### src/rtl/cntr8_dn.sv
// ----------------------------------------------------------------------------
// cntr8_dn : loadable down-counter (default WIDTH = 8)
//
// Decrements through borrow look-ahead nibble slices (bla4) that ripple
// borrow from slice to slice. A 4-state FSM selects hold, load,
// decrement-by-1 or decrement-by-2. Holding dec for consecutive edges
// moves the FSM to DEC2, so the count speeds up.
//
// Ports
//   clk    in   1      rising-edge clock
//   reset  in   1      synchronous, active-high reset (highest priority)
//   load   in   1      load d_in (wins over dec)
//   dec    in   1      decrement request
//   d_in   in   WIDTH  load value
//   o      out  WIDTH  registered count
//   state  out  2      registered FSM state (IDLE=00 LOAD=01 DEC=10 DEC2=11)
//   zero   out  1      combinational, high when o == 0
//   uf     out  1      registered one-cycle underflow pulse
//
// Build option
//   CNTR8_DN_SAT_EN : when defined, the count saturates at zero instead of
//                     wrapping. uf still pulses on every saturating edge.
//
// WIDTH must be a multiple of 4 because each bla4 slice covers one nibble.
// ----------------------------------------------------------------------------
module cntr8_dn #(
    parameter int unsigned WIDTH = 8
) (
    input  logic             clk,
    input  logic             reset,
    input  logic             load,
    input  logic             dec,
    input  logic [WIDTH-1:0] d_in,
    output logic [WIDTH-1:0] o,
    output logic [1:0]       state,
    output logic             zero,
    output logic             uf
);

    localparam int unsigned NSLICE = WIDTH / 4;

    typedef enum logic [1:0] {
        S_IDLE = 2'b00,
        S_LOAD = 2'b01,
        S_DEC  = 2'b10,
        S_DEC2 = 2'b11
    } state_t;

    state_t           r_state;
    state_t           w_nxt_state;
    logic [WIDTH-1:0] r_o;
    logic             r_uf;
    logic [WIDTH-1:0] w_step;
    logic [WIDTH-1:0] w_diff;
    logic             w_borrow;
    logic             w_bin;
    logic [4:0]       w_slice;

    // One 4-bit borrow look-ahead slice that computes a - b - bin.
    // Returns {borrow_out, diff[3:0]}.
    // Per bit: generate g = ~a & b, propagate p = ~(a ^ b).
    function automatic logic [4:0] bla4(
        input logic [3:0] a,
        input logic [3:0] b,
        input logic       bin
    );
        logic [3:0] g;
        logic [3:0] p;
        logic [4:0] c;
        g    = ~a & b;
        p    = ~(a ^ b);
        c[0] = bin;
        c[1] = g[0] | (p[0] & bin);
        c[2] = g[1] | (p[1] & g[0]) | (p[1] & p[0] & bin);
        c[3] = g[2] | (p[2] & g[1]) | (p[2] & p[1] & g[0])
             | (p[2] & p[1] & p[0] & bin);
        c[4] = g[3] | (p[3] & g[2]) | (p[3] & p[2] & g[1])
             | (p[3] & p[2] & p[1] & g[0])
             | (p[3] & p[2] & p[1] & p[0] & bin);
        return {c[4], a ^ b ^ c[3:0]};
    endfunction

    // Next-state logic. load beats dec. A sustained dec from DEC or DEC2
    // moves to DEC2.
    always_comb begin
        w_nxt_state = S_IDLE;
        if (load) begin
            w_nxt_state = S_LOAD;
        end else if (dec) begin
            if (r_state == S_DEC || r_state == S_DEC2)
                w_nxt_state = S_DEC2;
            else
                w_nxt_state = S_DEC;
        end
    end

    // The step follows next_state, so the datapath and the FSM move on the
    // same edge.
    always_comb begin
        w_step      = '0;
        w_step[1:0] = (w_nxt_state == S_DEC2) ? 2'd2 : 2'd1;
    end

    // Ripple the borrow between the nibble slices. Borrow-in to slice 0 is 0.
    always_comb begin
        w_diff  = '0;
        w_bin   = 1'b0;
        w_slice = '0;
        for (int unsigned i = 0; i < NSLICE; i++) begin
            w_slice           = bla4(r_o[4*i +: 4], w_step[4*i +: 4], w_bin);
            w_diff[4*i +: 4]  = w_slice[3:0];
            w_bin             = w_slice[4];
        end
        w_borrow = w_bin;
    end

    always_ff @(posedge clk) begin
        if (reset) begin
            r_state <= S_IDLE;
            r_o     <= '0;
            r_uf    <= 1'b0;
        end else begin
            r_state <= w_nxt_state;
            r_uf    <= 1'b0;
            case (w_nxt_state)
                S_LOAD: r_o <= d_in;
                S_DEC, S_DEC2: begin
                    r_uf <= w_borrow;
`ifdef CNTR8_DN_SAT_EN
                    r_o  <= w_borrow ? '0 : w_diff;
`else
                    r_o  <= w_diff;
`endif
                end
                default: ;
            endcase
        end
    end

    assign o     = r_o;
    assign state = r_state;
    assign zero  = (r_o == '0);
    assign uf    = r_uf;

endmodule

### config.mk
export PLATFORM = asap7
export DESIGN_NAME = cntr8_dn
export DESIGN_NICKNAME = d
export VERILOG_FILES = /design/src/rtl/cntr8_dn.sv
export SDC_FILE = /design/constraint.sdc
export NUM_CORES = 1
export LEC_CHECK = 0
export ABC_AREA = 1
export BUFFER_PORTS_ARGS = -buffer_cell BUFx4_ASAP7_75t_R
export CORE_AREA = 2.5 2.5 7.5 7.7
export CORNER = TC
export DETAILED_ROUTE_END_ITERATION = 10
export DIE_AREA = 0 0 10 10.2
export PLACE_DENSITY_LB_ADDON = 0.25
export SLEW_MARGIN = 15
export SYNTH_ARGS = -nofsm -noshare
export SYNTH_HDL_FRONTEND = slang
export SYNTH_SLANG_ARGS = --single-unit
### constraint.sdc
# times in ps, capacitances in fF
create_clock -name clk -period 170 [get_ports clk]
set_input_delay 34 -clock clk [delete_from_list [all_inputs] [get_ports clk]]
set_output_delay 34 -clock clk [all_outputs]
set_load 2 [all_outputs]
# Word-level counts from Yosys, hierarchy flattened
# Cells that the tools add are included.
op_classes:
  n_eq_ne: 5
  n_mux: 5
  n_bitwise: 33
  n_reduce_logical: 5
ops:
  columns: ["op", "n"]
  rows:
  - ["bitwise AND 1 bit", 19]
  - ["case mux 8 bit (2 select lines)", 1]
  - ["NOT 4 bit", 3]
  - ["== test 2 bit (second input constant)", 4]
  - ["zero test 8 bit", 1]
  - ["XOR 4 bit", 2]
  - ["two-way mux 2 bit", 3]
  - ["bitwise OR 1 bit", 6]
  - ["bitwise AND 4 x 2 -> 4 bit", 1]
  - ["OR reduction 2 bit", 2]
  - ["XOR 4 x 2 -> 4 bit", 1]
  - ["== test 2 x 1 -> 1 bit (second input constant)", 1]
  - ["nonzero test 2 bit", 1]
  - ["logical OR 1 bit", 1]
  - ["two-way mux 1 bit", 1]
  - ["NOT 1 bit", 1]
totals:
  ff_bits: 11
  inputBits: 12
  output_inout_bits: 12
  word_cells: 51

# Longest topological paths before layout
# Gate-level depths: netlist of run 1.
depth:
  ltp_word: 16
  depth_mapped: 6
  depth_no_buf: 6

# Worst setup path after synthesis of run 1
# OpenSTA, ideal clock, no wires.
synth_path:
  path_type: "reg-to-reg"
  startpoint: "register r_o[2], in the netlist o[2]"
  endpoint: "register r_o[7], in the netlist o[7]"
  setup_time_ps: 21.0
  t_arrival_ps: 175.8
  setup_slack_ps: -26.8
  stages_incl_launch_ff: 7
  n_path_buf: 0
  synth_period_minus_slack_ps: 196.8
  path_cell_list: "DFFHQNx1 -> NAND3x1 -> INVx1 -> AND2x2 -> AOI21x1 -> OAI21x1 -> AOI21x1"
synth_between:
  elab_chain_len: 9
synth_lines:
  columns: ["item", "line", "rtl"]
  rows:
  - ["start, declared", "51", "logic [WIDTH-1:0] r_o;"]
  - ["start signal, assigned", "126", "S_LOAD: r_o <= d_in;"]
  - ["start signal, assigned", "132", "r_o <= w_diff;"]
  - ["NOT 4 bit or XOR 4 x 2 -> 4 bit (tied branches)", "70, 71", null]
  - ["bitwise AND 4 x 2 -> 4 bit or NOT 4 bit (tied branches)", "70, 71", null]
  - ["bitwise AND 1 bit, on equally long branches", null, null]
  - ["bitwise OR 1 bit, or another cell as far along", "77", "c[4] = g[3] | (p[3] & g[2]) | (p[3] & p[2] & g[1])"]
  - ["bitwise OR 1 bit or bitwise AND 1 bit (tied branches)", "77, 78", null]
  - ["bitwise OR 1 bit (*)", "78", "| (p[3] & p[2] & p[1] & g[0])"]
  - ["bitwise AND 1 bit (*)", "76", "| (p[2] & p[1] & p[0] & bin);"]
  - ["XOR 4 bit (*)", "80", "return {c[4], a ^ b ^ c[3:0]};"]
  - ["case mux 8 bit (2 select lines) (*)", "125", "case (w_nxt_state)"]
# Every way passes the cells marked *; elsewhere a longest branch is shown, timed or not.
# A chain may end at the register's enable or synchronous reset.

# Worst setup path in the final report of run 1
layout_path:
  startpoint: "register r_o[3], in the netlist o[3]"
  endpoint: "output zero"
layout_between:
  elab_chain_len: 1
layout_lines:
  columns: ["item", "line", "rtl"]
  rows:
  - ["zero test 8 bit", "142", "assign zero = (r_o == '0);"]
  - ["end, declared", "36", "output logic zero,"]
# Every way passes these cells.

==> metrics.yaml, run 1 <==
synth.top_cell.area_share: 0.286
ir_worst_vdd_uv: 7390
synth-seq-cells: 11
grt_pass1_vias: 1081
min_period_ps: 238
critPathBufInv: 2
worstHoldStart: "d_in[6]"
path_max_fanout: 2
final_common_cell: "BUFx3"
clk_pin_slew_worst_paths_ps: 23
fin_crit_sh: 1.40
core_area_um2: 23.9
worstPathRequired_ps: 136
post-place-ws_ps: -28.7
root_buffer: "BUFx2"
max_stage_delay_ps: 62
clock_latency_ps: 41
hold_depth: 3
path_cells: "NAND3x1, INVx1, AND2x2, AND3x1, BUFx4f"
fmax_mhz: 4200
hold_viol_final: 0
end_kind: "output pin"
port_buffers: 23
htree_levels: 1
maxCapViolCount: 0
min_path_type: "in2reg"
synthCells: 88
relSlewSlack: 0.853
dr_total_vias: 999
grtUsageTotal: 0.0378
drv_slew: 0
cts_made_buffers: 3
drc: 0
power.total_uw: 259
synth.area.top_cells: "DFFHQNx1 (29%), AOI21x1 (11%), OAI21x1 (10%), AOI22x1 (7.8%), NOR2x1 (5.5%)"
yosysTopAreaCell: "DFFHQNx1"
worst_pin_slew_ps: 46.9
drive_gt1_frac: 0.604
dieArea_um2: 102
chipHeight_um: 10.2
final_nets: 167
num_rows: 18
status: "finished with violations"
clk_path_buf_depth: 2
r2r_slack_ps: -25
cts_tree: "done"
most-common-layout-cells: "BUFx3 (43), BUFx4 (13), AOI21x1 (11), DFFHQNx1 (11), OAI21x1 (10)"
power_density_nw_per_um2: 13800
clock-sinks: 11
routedWlPerCell_um: 1.62
holdPathEnd: "o[6]"
grt_pass1_wl_um: 497
synth_nets: 100
gp_congestion: 0.459
initial_core_util: 0.470
r2r-end: "o[7]"
reg2reg_depth: 7
hpwlAfterDp_um: 234
cts_hold_buffers: 0
critPathLaunchType: "register"
die_x_um: 10
syn_to_final_growth_pct: 66.7
ant_nets: 0
cp_top_family: "simple AND/OR/NAND/NOR gates"
worst_slack_ps: -67.9
reg2reg_from: "o[1]"
arrival_ps: 204
synth-seq-area-share: 0.286
wl_um: 307
ys_warn_count: 1
fin_worst_skew_ps: 2.16
syn-cell-area_um2: 11.2
avgViaCountPerCell: 5.26
rsz0062_at_grt: "yes"
ioPinCount: 24
final_util: 0.784
avgSynthCellArea_um2: 0.128
p_leak_uw: 0.0185
grt.overflow.total: 0
violations: "negative setup slack"
setup_viol: 19
dr.first_iter.drc_count: 5
crit_slowest_cell: "DFFHQNx1"
grt_start_max_net_pins: 8
dr.pass1.iters: 2
ys_types: 22
worstSetupPathType: "reg2out"
antennaDiodeCount: 0
==> repair_timing <==
item                       4_1_cts  5_1_grt
cloned                           0        0
setup buffers                   16        6
setup endpoints to repair       19       19
resized for setup               28        0
pin swaps                        5        3
==> worst register-to-register path, stage delays in order (launching register included) <==
cell and delay [ps]:
DFFHQNx1 59, NAND3x1 27, INVx1 16, AND2x2 25, BUFx3 20, AOI21x1 14, OAI21x1 12, AOI21x1 12
==> flip-flops by register name, indices dropped and copies added, names as in the netlist <==
name and count:
o 8, uf 1, state 2
==> cell families (layout without fill, tap and decap cells) <==
logic type,Yosys count,after routing,synth area share
buffers and inverters,21,87,0.122
xor gates and xnor gates,1,1,0.0156
and+or+nand+nor,23,23,0.232
AOI/OAI and AO/OA,32,32,0.344
DFF,11,11,0.286
==> worst max path at each step <==
stage          start  endpoint  slack (ps)  cells past startpoint
2_1_floorplan   o[1]      o[7]         -25                      6
3_3_place_gp    o[3]      zero         -25                      5
3_5_place_dp    o[3]      zero         -29                      5
4_1_cts         o[2]      zero         -69                      5
5_1_grt         o[3]      zero         -76                      5
6_report        o[3]      zero         -68                      5
==> stage by stage <==
step | instance area (um^2) | hold slack (ps) | TNS, ps | cells
finish | 18.7 | 20.2 | -368 | 190
detailed placement | 16.2 | 67.8 | -201 | 167
floorplan | 11.2 | 41.6 | -167 | 88
CTS | 18.4 | 20.8 | -367 | 186
global route | 18.7 | 20.0 | -476 | 190
global placement | 16.2 | 67.1 | -174 | 167
==> cells in the mapped netlist <==
cell type  instances
BUFx3              3
NAND3x2            1
AND2x2             4
INVx3              2
NAND2x2            1
AO22x1             1
INVx1             12
DFFHQNx1          11
OAI21x1           10
NOR3x2             1
OA21x2             3
NAND3x1            1
NOR2x1             7
BUFx12f            1
NAND2x1            3
AO21x2             1
AND3x1             4
INVx2              3
NOR2x2             1
AOI22x1            6
AOI21x1           11
XOR2x1             1
==> metal layers <==
| metal | up-vias | wire length [um] | share of wire | GRT usage |
|---|---|---|---|---|
| M2 | 525 | 103 | 0.34 | 0.0691 |
| M1 | 416 | - | - | - |
| M3 | 41 | 160 | 0.52 | 0.0820 |
| M5 | 0 | 15 | 0.049 | 0.0123 |
| M4 | 17 | 28 | 0.091 | 0.0190 |
| M7 | - | 0 | 0 | 0 |
| M6 | 0 | 0 | 0 | 0 |
==> report_power, final <==
group | internal, uW | switching [uW] | total (uW)
Clock | 23.9 | 27.7 | 51.6
Combinational | 65.6 | 55.6 | 121
Sequential | 82.4 | 3.93 | 86.3
==> final cells by class <==
class                           instances  area, um^2
Clock buffer                            4       0.292
Fill cell                             117        5.16
Inverter                               17       0.977
Multi-Input combinational cell         56        6.71
Sequential cell                        11        3.21
Tap cell                               36        1.05
Timing Repair Buffer                   66        6.49
No activity file was read; power rests on OpenSTA's default activity.
==> run 2, diff against run 1 <==
==> constraint.sdc (replaced) <==
# times in ps, capacitances in fF
create_clock -name clk -period 170 [get_ports clk]
set_input_delay 17 -clock clk [delete_from_list [all_inputs] [get_ports clk]]
set_output_delay 17 -clock clk [all_outputs]
set_load 2 [all_outputs]
==> run 2 against run 1 <==
The flow still finishes with violations (negative setup slack). Non-clock buffer count fell by 2. Setup slack better by 20 ps. Sequential cell count stayed put. Hold slack worse by 17 ps. Routed wire length decreased by 0.98%. First-iteration DRC count rose to 3.2 times the previous value. Critical path type unchanged. Largest power group unchanged.
==> metrics.yaml, run 2 (synthesis results as in run 1) <==
status: "finished with violations"
violations: "negative setup slack"
worst_slack_ps: -48.0  # +19.9 ps
num_rows: 18  # unchanged
p_sw_uw: 86.0  # -1.5%
largest_register_ffs: 8  # unchanged
grt_pass1_vias: 1041  # -3.7%
chipHeight_um: 10.2  # unchanged
syn_to_final_growth_pct: 66.4
arrival_ps: 201  # -3 ps
setup_viol: 12  # -7
dr_wl_m4_um: 28  # unchanged
final_nets: 165  # -1.2%
end_kind: "output pin"
power_frac_comb: 0.467  # about the same
worstPathRequired_ps: 153  # +17 ps
routedWlPerCell_um: 1.62  # about the same
ir_worst_vdd_uv: 5690  # -23%
r2r-end: "o[7]"
hold_depth: 3  # unchanged
r2r_slack_ps: -24  # about the same
drv_slew: 0  # unchanged
sequentialPowerShare: 0.334  # about the same
final_area_um2: 18.7  # -0.23%
ioPinCount: 24  # unchanged
worstSetupPathType: "reg2out"
reg2reg_depth: 7  # unchanged
cts_tree: "done"
holdPathEnd: "o[6]"
ant_nets: 0  # unchanged
tns_ps: -215  # +153 ps
dr.pass1.iters: 2  # unchanged
clk_pin_slew_worst_paths_ps: 23  # about the same
htree_levels: 1  # unchanged
gp_congestion: 0.476  # +3.8%
placed_area_um2: 16.0  # -1.4%
dr.first_iter.drc_count: 16  # +11
placed_cells: 163  # -2.4%
cts_made_buffers: 3  # unchanged
final_common_cell: "BUFx3"
fin_crit_sh: 1.28  # -0.117
power_density_nw_per_um2: 13800  # -0.55%
min_period_ps: 218  # -19.9 ps
p_clk_frac: 0.199  # about the same
m2Wirelength_um: 105  # +1.9%
reg2reg_from: "o[3]"
initial_core_util: 0.470  # unchanged
final_cell_count_no_fill: 188  # -1.1%
worstHoldStart: "d_in[6]"
path_max_fanout: 2  # unchanged
most-common-layout-cells: "BUFx3 (37), BUFx4 (15), AOI21x1 (11), DFFHQNx1 (11)"
drive_gt1_frac: 0.599  # -0.00521
grt.overflow.total: 0  # unchanged
worst_pin_slew_ps: 68.7  # +21.8 ps
avgViaCountPerCell: 5.39  # +2.6%
hold_viol_final: 0  # unchanged
fin_worst_skew_ps: 2.46  # +0.301 ps
p_leak_uw: 0.0188  # +1.2%
dr_total_vias: 1014  # +1.5%
fmax_mhz: 4590  # +9.1%
drc: 0  # unchanged
hpwlAfterDp_um: 232  # -0.47%
root_buffer: "BUFx2"
clk_path_buf_depth: 2  # unchanged
critPathLaunchType: "register"
core_area_um2: 23.9  # unchanged
p_int_uw: 171  # -0.43%
clock-sinks: 11  # unchanged
maxCapViolCount: 0  # unchanged
port_buffers: 23  # unchanged
die_x_um: 10  # unchanged
clock_latency_ps: 41  # about the same
rsz0062_at_grt: "yes"
grtUsageTotal: 0.0376  # -0.000207
routed-wl-m3_um: 154  # -3.8%
relSlewSlack: 0.785  # -0.0680
final_util: 0.782  # -0.00183
antennaDiodeCount: 0  # unchanged
dieArea_um2: 102  # unchanged
swShare: 0.334  # -0.00239
grt_pass1_wl_um: 485  # -2.4%
wl_um: 304  # -0.98%
grt_start_max_net_pins: 8  # unchanged
min_path_type: "in2reg"
cts_hold_buffers: 0  # unchanged
==> run 2: timing repair <==
action | in CTS | in global routing
resized for setup | 20 | 4
setup buffers | 19 | 4
setup endpoints to repair | 19 | 17
pin swaps | 12 | 5
==> run 2: critical path: stages, from the launching register on <==
cell and delay, ps:
DFFHQNx1 60, NAND3x1 27, INVx1 15, AND2x2 23, AND3x1 17, BUFx4f 19
==> run 2: metrics by stage <==
stage	power, uW	hold WS, ps	worst slack [ps]
2_1_floorplan	147	24.6	-25.0
3_3_place_gp	182	50.3	-18.3
3_5_place_dp	183	50.7	-21.8
4_1_cts	253	3.07	-50.7
5_1_grt	265	3.31	-55.9
6_report	257	3.27	-48.0
==> run 2: worst max path at each step <==
stage / cells after the start / slack (ps) / to / startpoint
floorplan: 6 / -25 / o[7] / o[1]
global placement: 6 / -18 / o[5] / state[1]
detailed placement: 6 / -22 / o[5] / state[1]
CTS: 5 / -51 / zero / o[2]
global route: 5 / -56 / zero / o[1]
finish: 5 / -48 / zero / o[3]
==> run 2: cell type report <==
| type | count | area (um^2) |
|---|---|---|
| well taps | 36 | 1.05 |
| inverters | 17 | 0.962 |
| flip-flops and latches | 11 | 3.21 |
| clock buffers | 4 | 0.292 |
| multi-input cells | 56 | 6.71 |
| fillers | 124 | 5.21 |
| repair buffers | 64 | 6.46 |
==> run 2: power groups by stage <==
| stage | Sequential, uW | Clock (uW) | Combinational [uW] |
|---|---|---|---|
| after global routing | 86.2 | 53.9 | 125 |
| final | 86.0 | 51.2 | 120 |
| after global placement | 89.9 | 0 | 92.1 |
| after detailed placement | 89.9 | 0 | 92.7 |
| after floorplan | 91.3 | 0 | 55.7 |
| after CTS | 86.0 | 51.2 | 115 |
==> run 2: routing by layer <==
layer  up-vias  global-route usage  part of all wire
M3          47              0.0774              0.51
M2         537              0.0704              0.35
M7           -                   0                 0
M6           0                   0                 0
M1         413                   -                 -
M4          17              0.0182             0.092
M5           0              0.0164             0.049
==> run 3, diff against run 2 <==
--- a/config.mk
+++ b/config.mk
@@ -7,12 +7,14 @@
 export LEC_CHECK = 0
 export ABC_AREA = 1
 export BUFFER_PORTS_ARGS = -buffer_cell BUFx4_ASAP7_75t_R
-export CORE_AREA = 2.5 2.5 7.5 7.7
+export CORE_AREA = 2.5 2.5 7.4 7.6
 export CORNER = TC
+export CTS_BUF_LIST = BUFx8_ASAP7_75t_R
 export DETAILED_ROUTE_END_ITERATION = 10
-export DIE_AREA = 0 0 10 10.2
+export DIE_AREA = 0 0 9.9 10.1
 export PLACE_DENSITY_LB_ADDON = 0.25
 export SLEW_MARGIN = 15
 export SYNTH_ARGS = -nofsm -noshare
 export SYNTH_HDL_FRONTEND = slang
 export SYNTH_SLANG_ARGS = --single-unit
+export TNS_END_PERCENT = 30
==> run 3 against run 2 <==
The run still ends with negative setup slack unresolved. Global-route usage down 0.10 points. Maximum frequency increased by 0.20%. First-iteration DRC count fell by 44%. Hold slack gained 1.6 ps. Sequential cell count did not move.
==> metrics.yaml, run 3 (synthesis results as in run 1) <==
grt.overflow.total: 0  # unchanged
fin_crit_sh: 1.28  # -0.00251
largest_register_ffs: 8  # unchanged
gp_congestion: 0.470  # -1.1%
m2Wirelength_um: 93  # -11%
drv_slew: 0  # unchanged
final_common_cell: "BUFx3"
arrival_ps: 201  # about the same
routed-wl-m3_um: 145  # -5.8%
power_density_nw_per_um2: 16200  # +18%
final_area_um2: 17.8  # -4.6%
register_area_um2: 3.21  # unchanged
ioPinCount: 24  # unchanged
setup_viol: 15  # +3
grtUsageTotal: 0.0366  # -0.00101
core_area_um2: 23.6  # -1.1%
routedWlPerCell_um: 1.65  # +2.1%
grt_pass1_wl_um: 469  # -3.3%
clock_latency_ps: 42  # +2 ps
min_path_type: "in2reg"
chipHeight_um: 10.1  # -0.98%
fmax_mhz: 4600  # +0.20%
grt_start_max_net_pins: 8  # unchanged
clock-sinks: 11  # unchanged
worst_pin_slew_ps: 65.7  # -2.98 ps
die_x_um: 9.90  # -1.0%
dr_wl_m4_um: 34  # +21%
clk_path_buf_depth: 2  # unchanged
dr_total_vias: 932  # -8.1%
dr.first_iter.drc_count: 9  # -7
status: "finished with violations"
end_kind: "output pin"
path_max_fanout: 2  # unchanged
antennaDiodeCount: 0  # unchanged
num_rows: 18  # unchanged
htree_levels: 1  # unchanged
wl_um: 289  # -4.9%
hold_viol_final: 0  # unchanged
tns_ps: -253  # -38.1 ps
fin_hold_ws_ps: 4.92  # +1.65 ps
most-common-layout-cells: "BUFx3 (25), BUFx4 (13), AOI21x1 (11), DFFHQNx1 (11), OAI21x1 (10)"
ir_worst_vdd_uv: 8480  # +49%
placed_area_um2: 15.7  # -1.5%
drc: 0  # unchanged
fin_worst_skew_ps: 0.701  # -1.76 ps
p_leak_uw: 0.0173  # -7.9%
fill_cells: 117  # -5.6%
syn_to_final_growth_pct: 58.7
grt_pass1_vias: 983  # -5.6%
worst_slack_ps: -47.6  # +0.427 ps
rsz0062_at_grt: "yes"
critPathLaunchType: "register"
maxCapViolCount: 0  # unchanged
cts_made_buffers: 3  # unchanged
port_buffers: 23  # unchanged
hpwlAfterDp_um: 230  # -1.1%
avgViaCountPerCell: 5.33  # -1.3%
dieArea_um2: 100  # -2.0%
initial_core_util: 0.475  # +0.00521
dr.pass1.iters: 2  # unchanged
violations: "negative setup slack"
power.total_uw: 289  # +12%
root_buffer: "BUFx8"
clk_pin_slew_worst_paths_ps: 12  # -11 ps
drive_gt1_frac: 0.554  # -0.0447
cts_tree: "done"
relSlewSlack: 0.795  # +0.00930
multi_input_area_um2: 6.71  # unchanged
worstPathRequired_ps: 153  # about the same
worstSetupPathType: "reg2out"
ant_nets: 0  # unchanged
min_period_ps: 218  # -0.427 ps
final_nets: 152  # -7.9%
run 3: metal layers:
layer,GRT usage,up-vias,share of wire
M4,0.0217,16,0.12
M6,0,0,0
M3,0.0773,48,0.50
M2,0.0645,481,0.32
M5,0.0149,0,0.055
M1,-,387,-
M7,0,-,0
run 3: stage by stage:
step / setup slack, ps / std cells / utilization
after floorplan: -25.0 / 88 / -
after global placement: -18.7 / 161 / 0.666
after detailed placement: -23.4 / 161 / 0.666
after CTS: -49.0 / 174 / 0.743
after global routing: -56.0 / 175 / 0.754
final: -47.6 / 175 / 0.754
run 3: worst max-delay path, cell delays in order (launching register included):
cell      delay [ps]
DFFHQNx1          56
NAND3x1           26
INVx1             14
AND2x2            24
AND3x1            18
BUFx4f            19
run 3: what timing repair did:
action | in CTS | in global routing
pin swaps | 7 | 5
gates resized for setup | 24 | 7
hold buffers | 0 | 0
endpoints found under the setup margin | 19 | 19
setup buffers | 9 | 2
run 3: final cells by class:
cell class	instances	share of cell area
clock buffer	3	0.0295
clock inverter	1	0.00245
inverter	17	0.0573
multi-input combinational	56	0.376
sequential	11	0.180
tap	36	0.0589
timing repair buffer	51	0.295
run 3: path summary, 6_finish.rpt:
kind / start / endpoint / slack (ps) / cells after the start
worst max-delay path: o[2] / zero / -48 / 5
worst min-delay path: d_in[5] / o[5] / 5 / 3
worst max register to register: o[2] / o[7] / -24 / 7
worst min register to register: o[5] / o[5] / 88 / 4
run 3: report_power, final:
group          switching [uW]  total [uW]  internal [uW]
clock network            29.7        90.5           60.8
registers                4.47        88.0           83.5
logic                    53.1         111           57.5
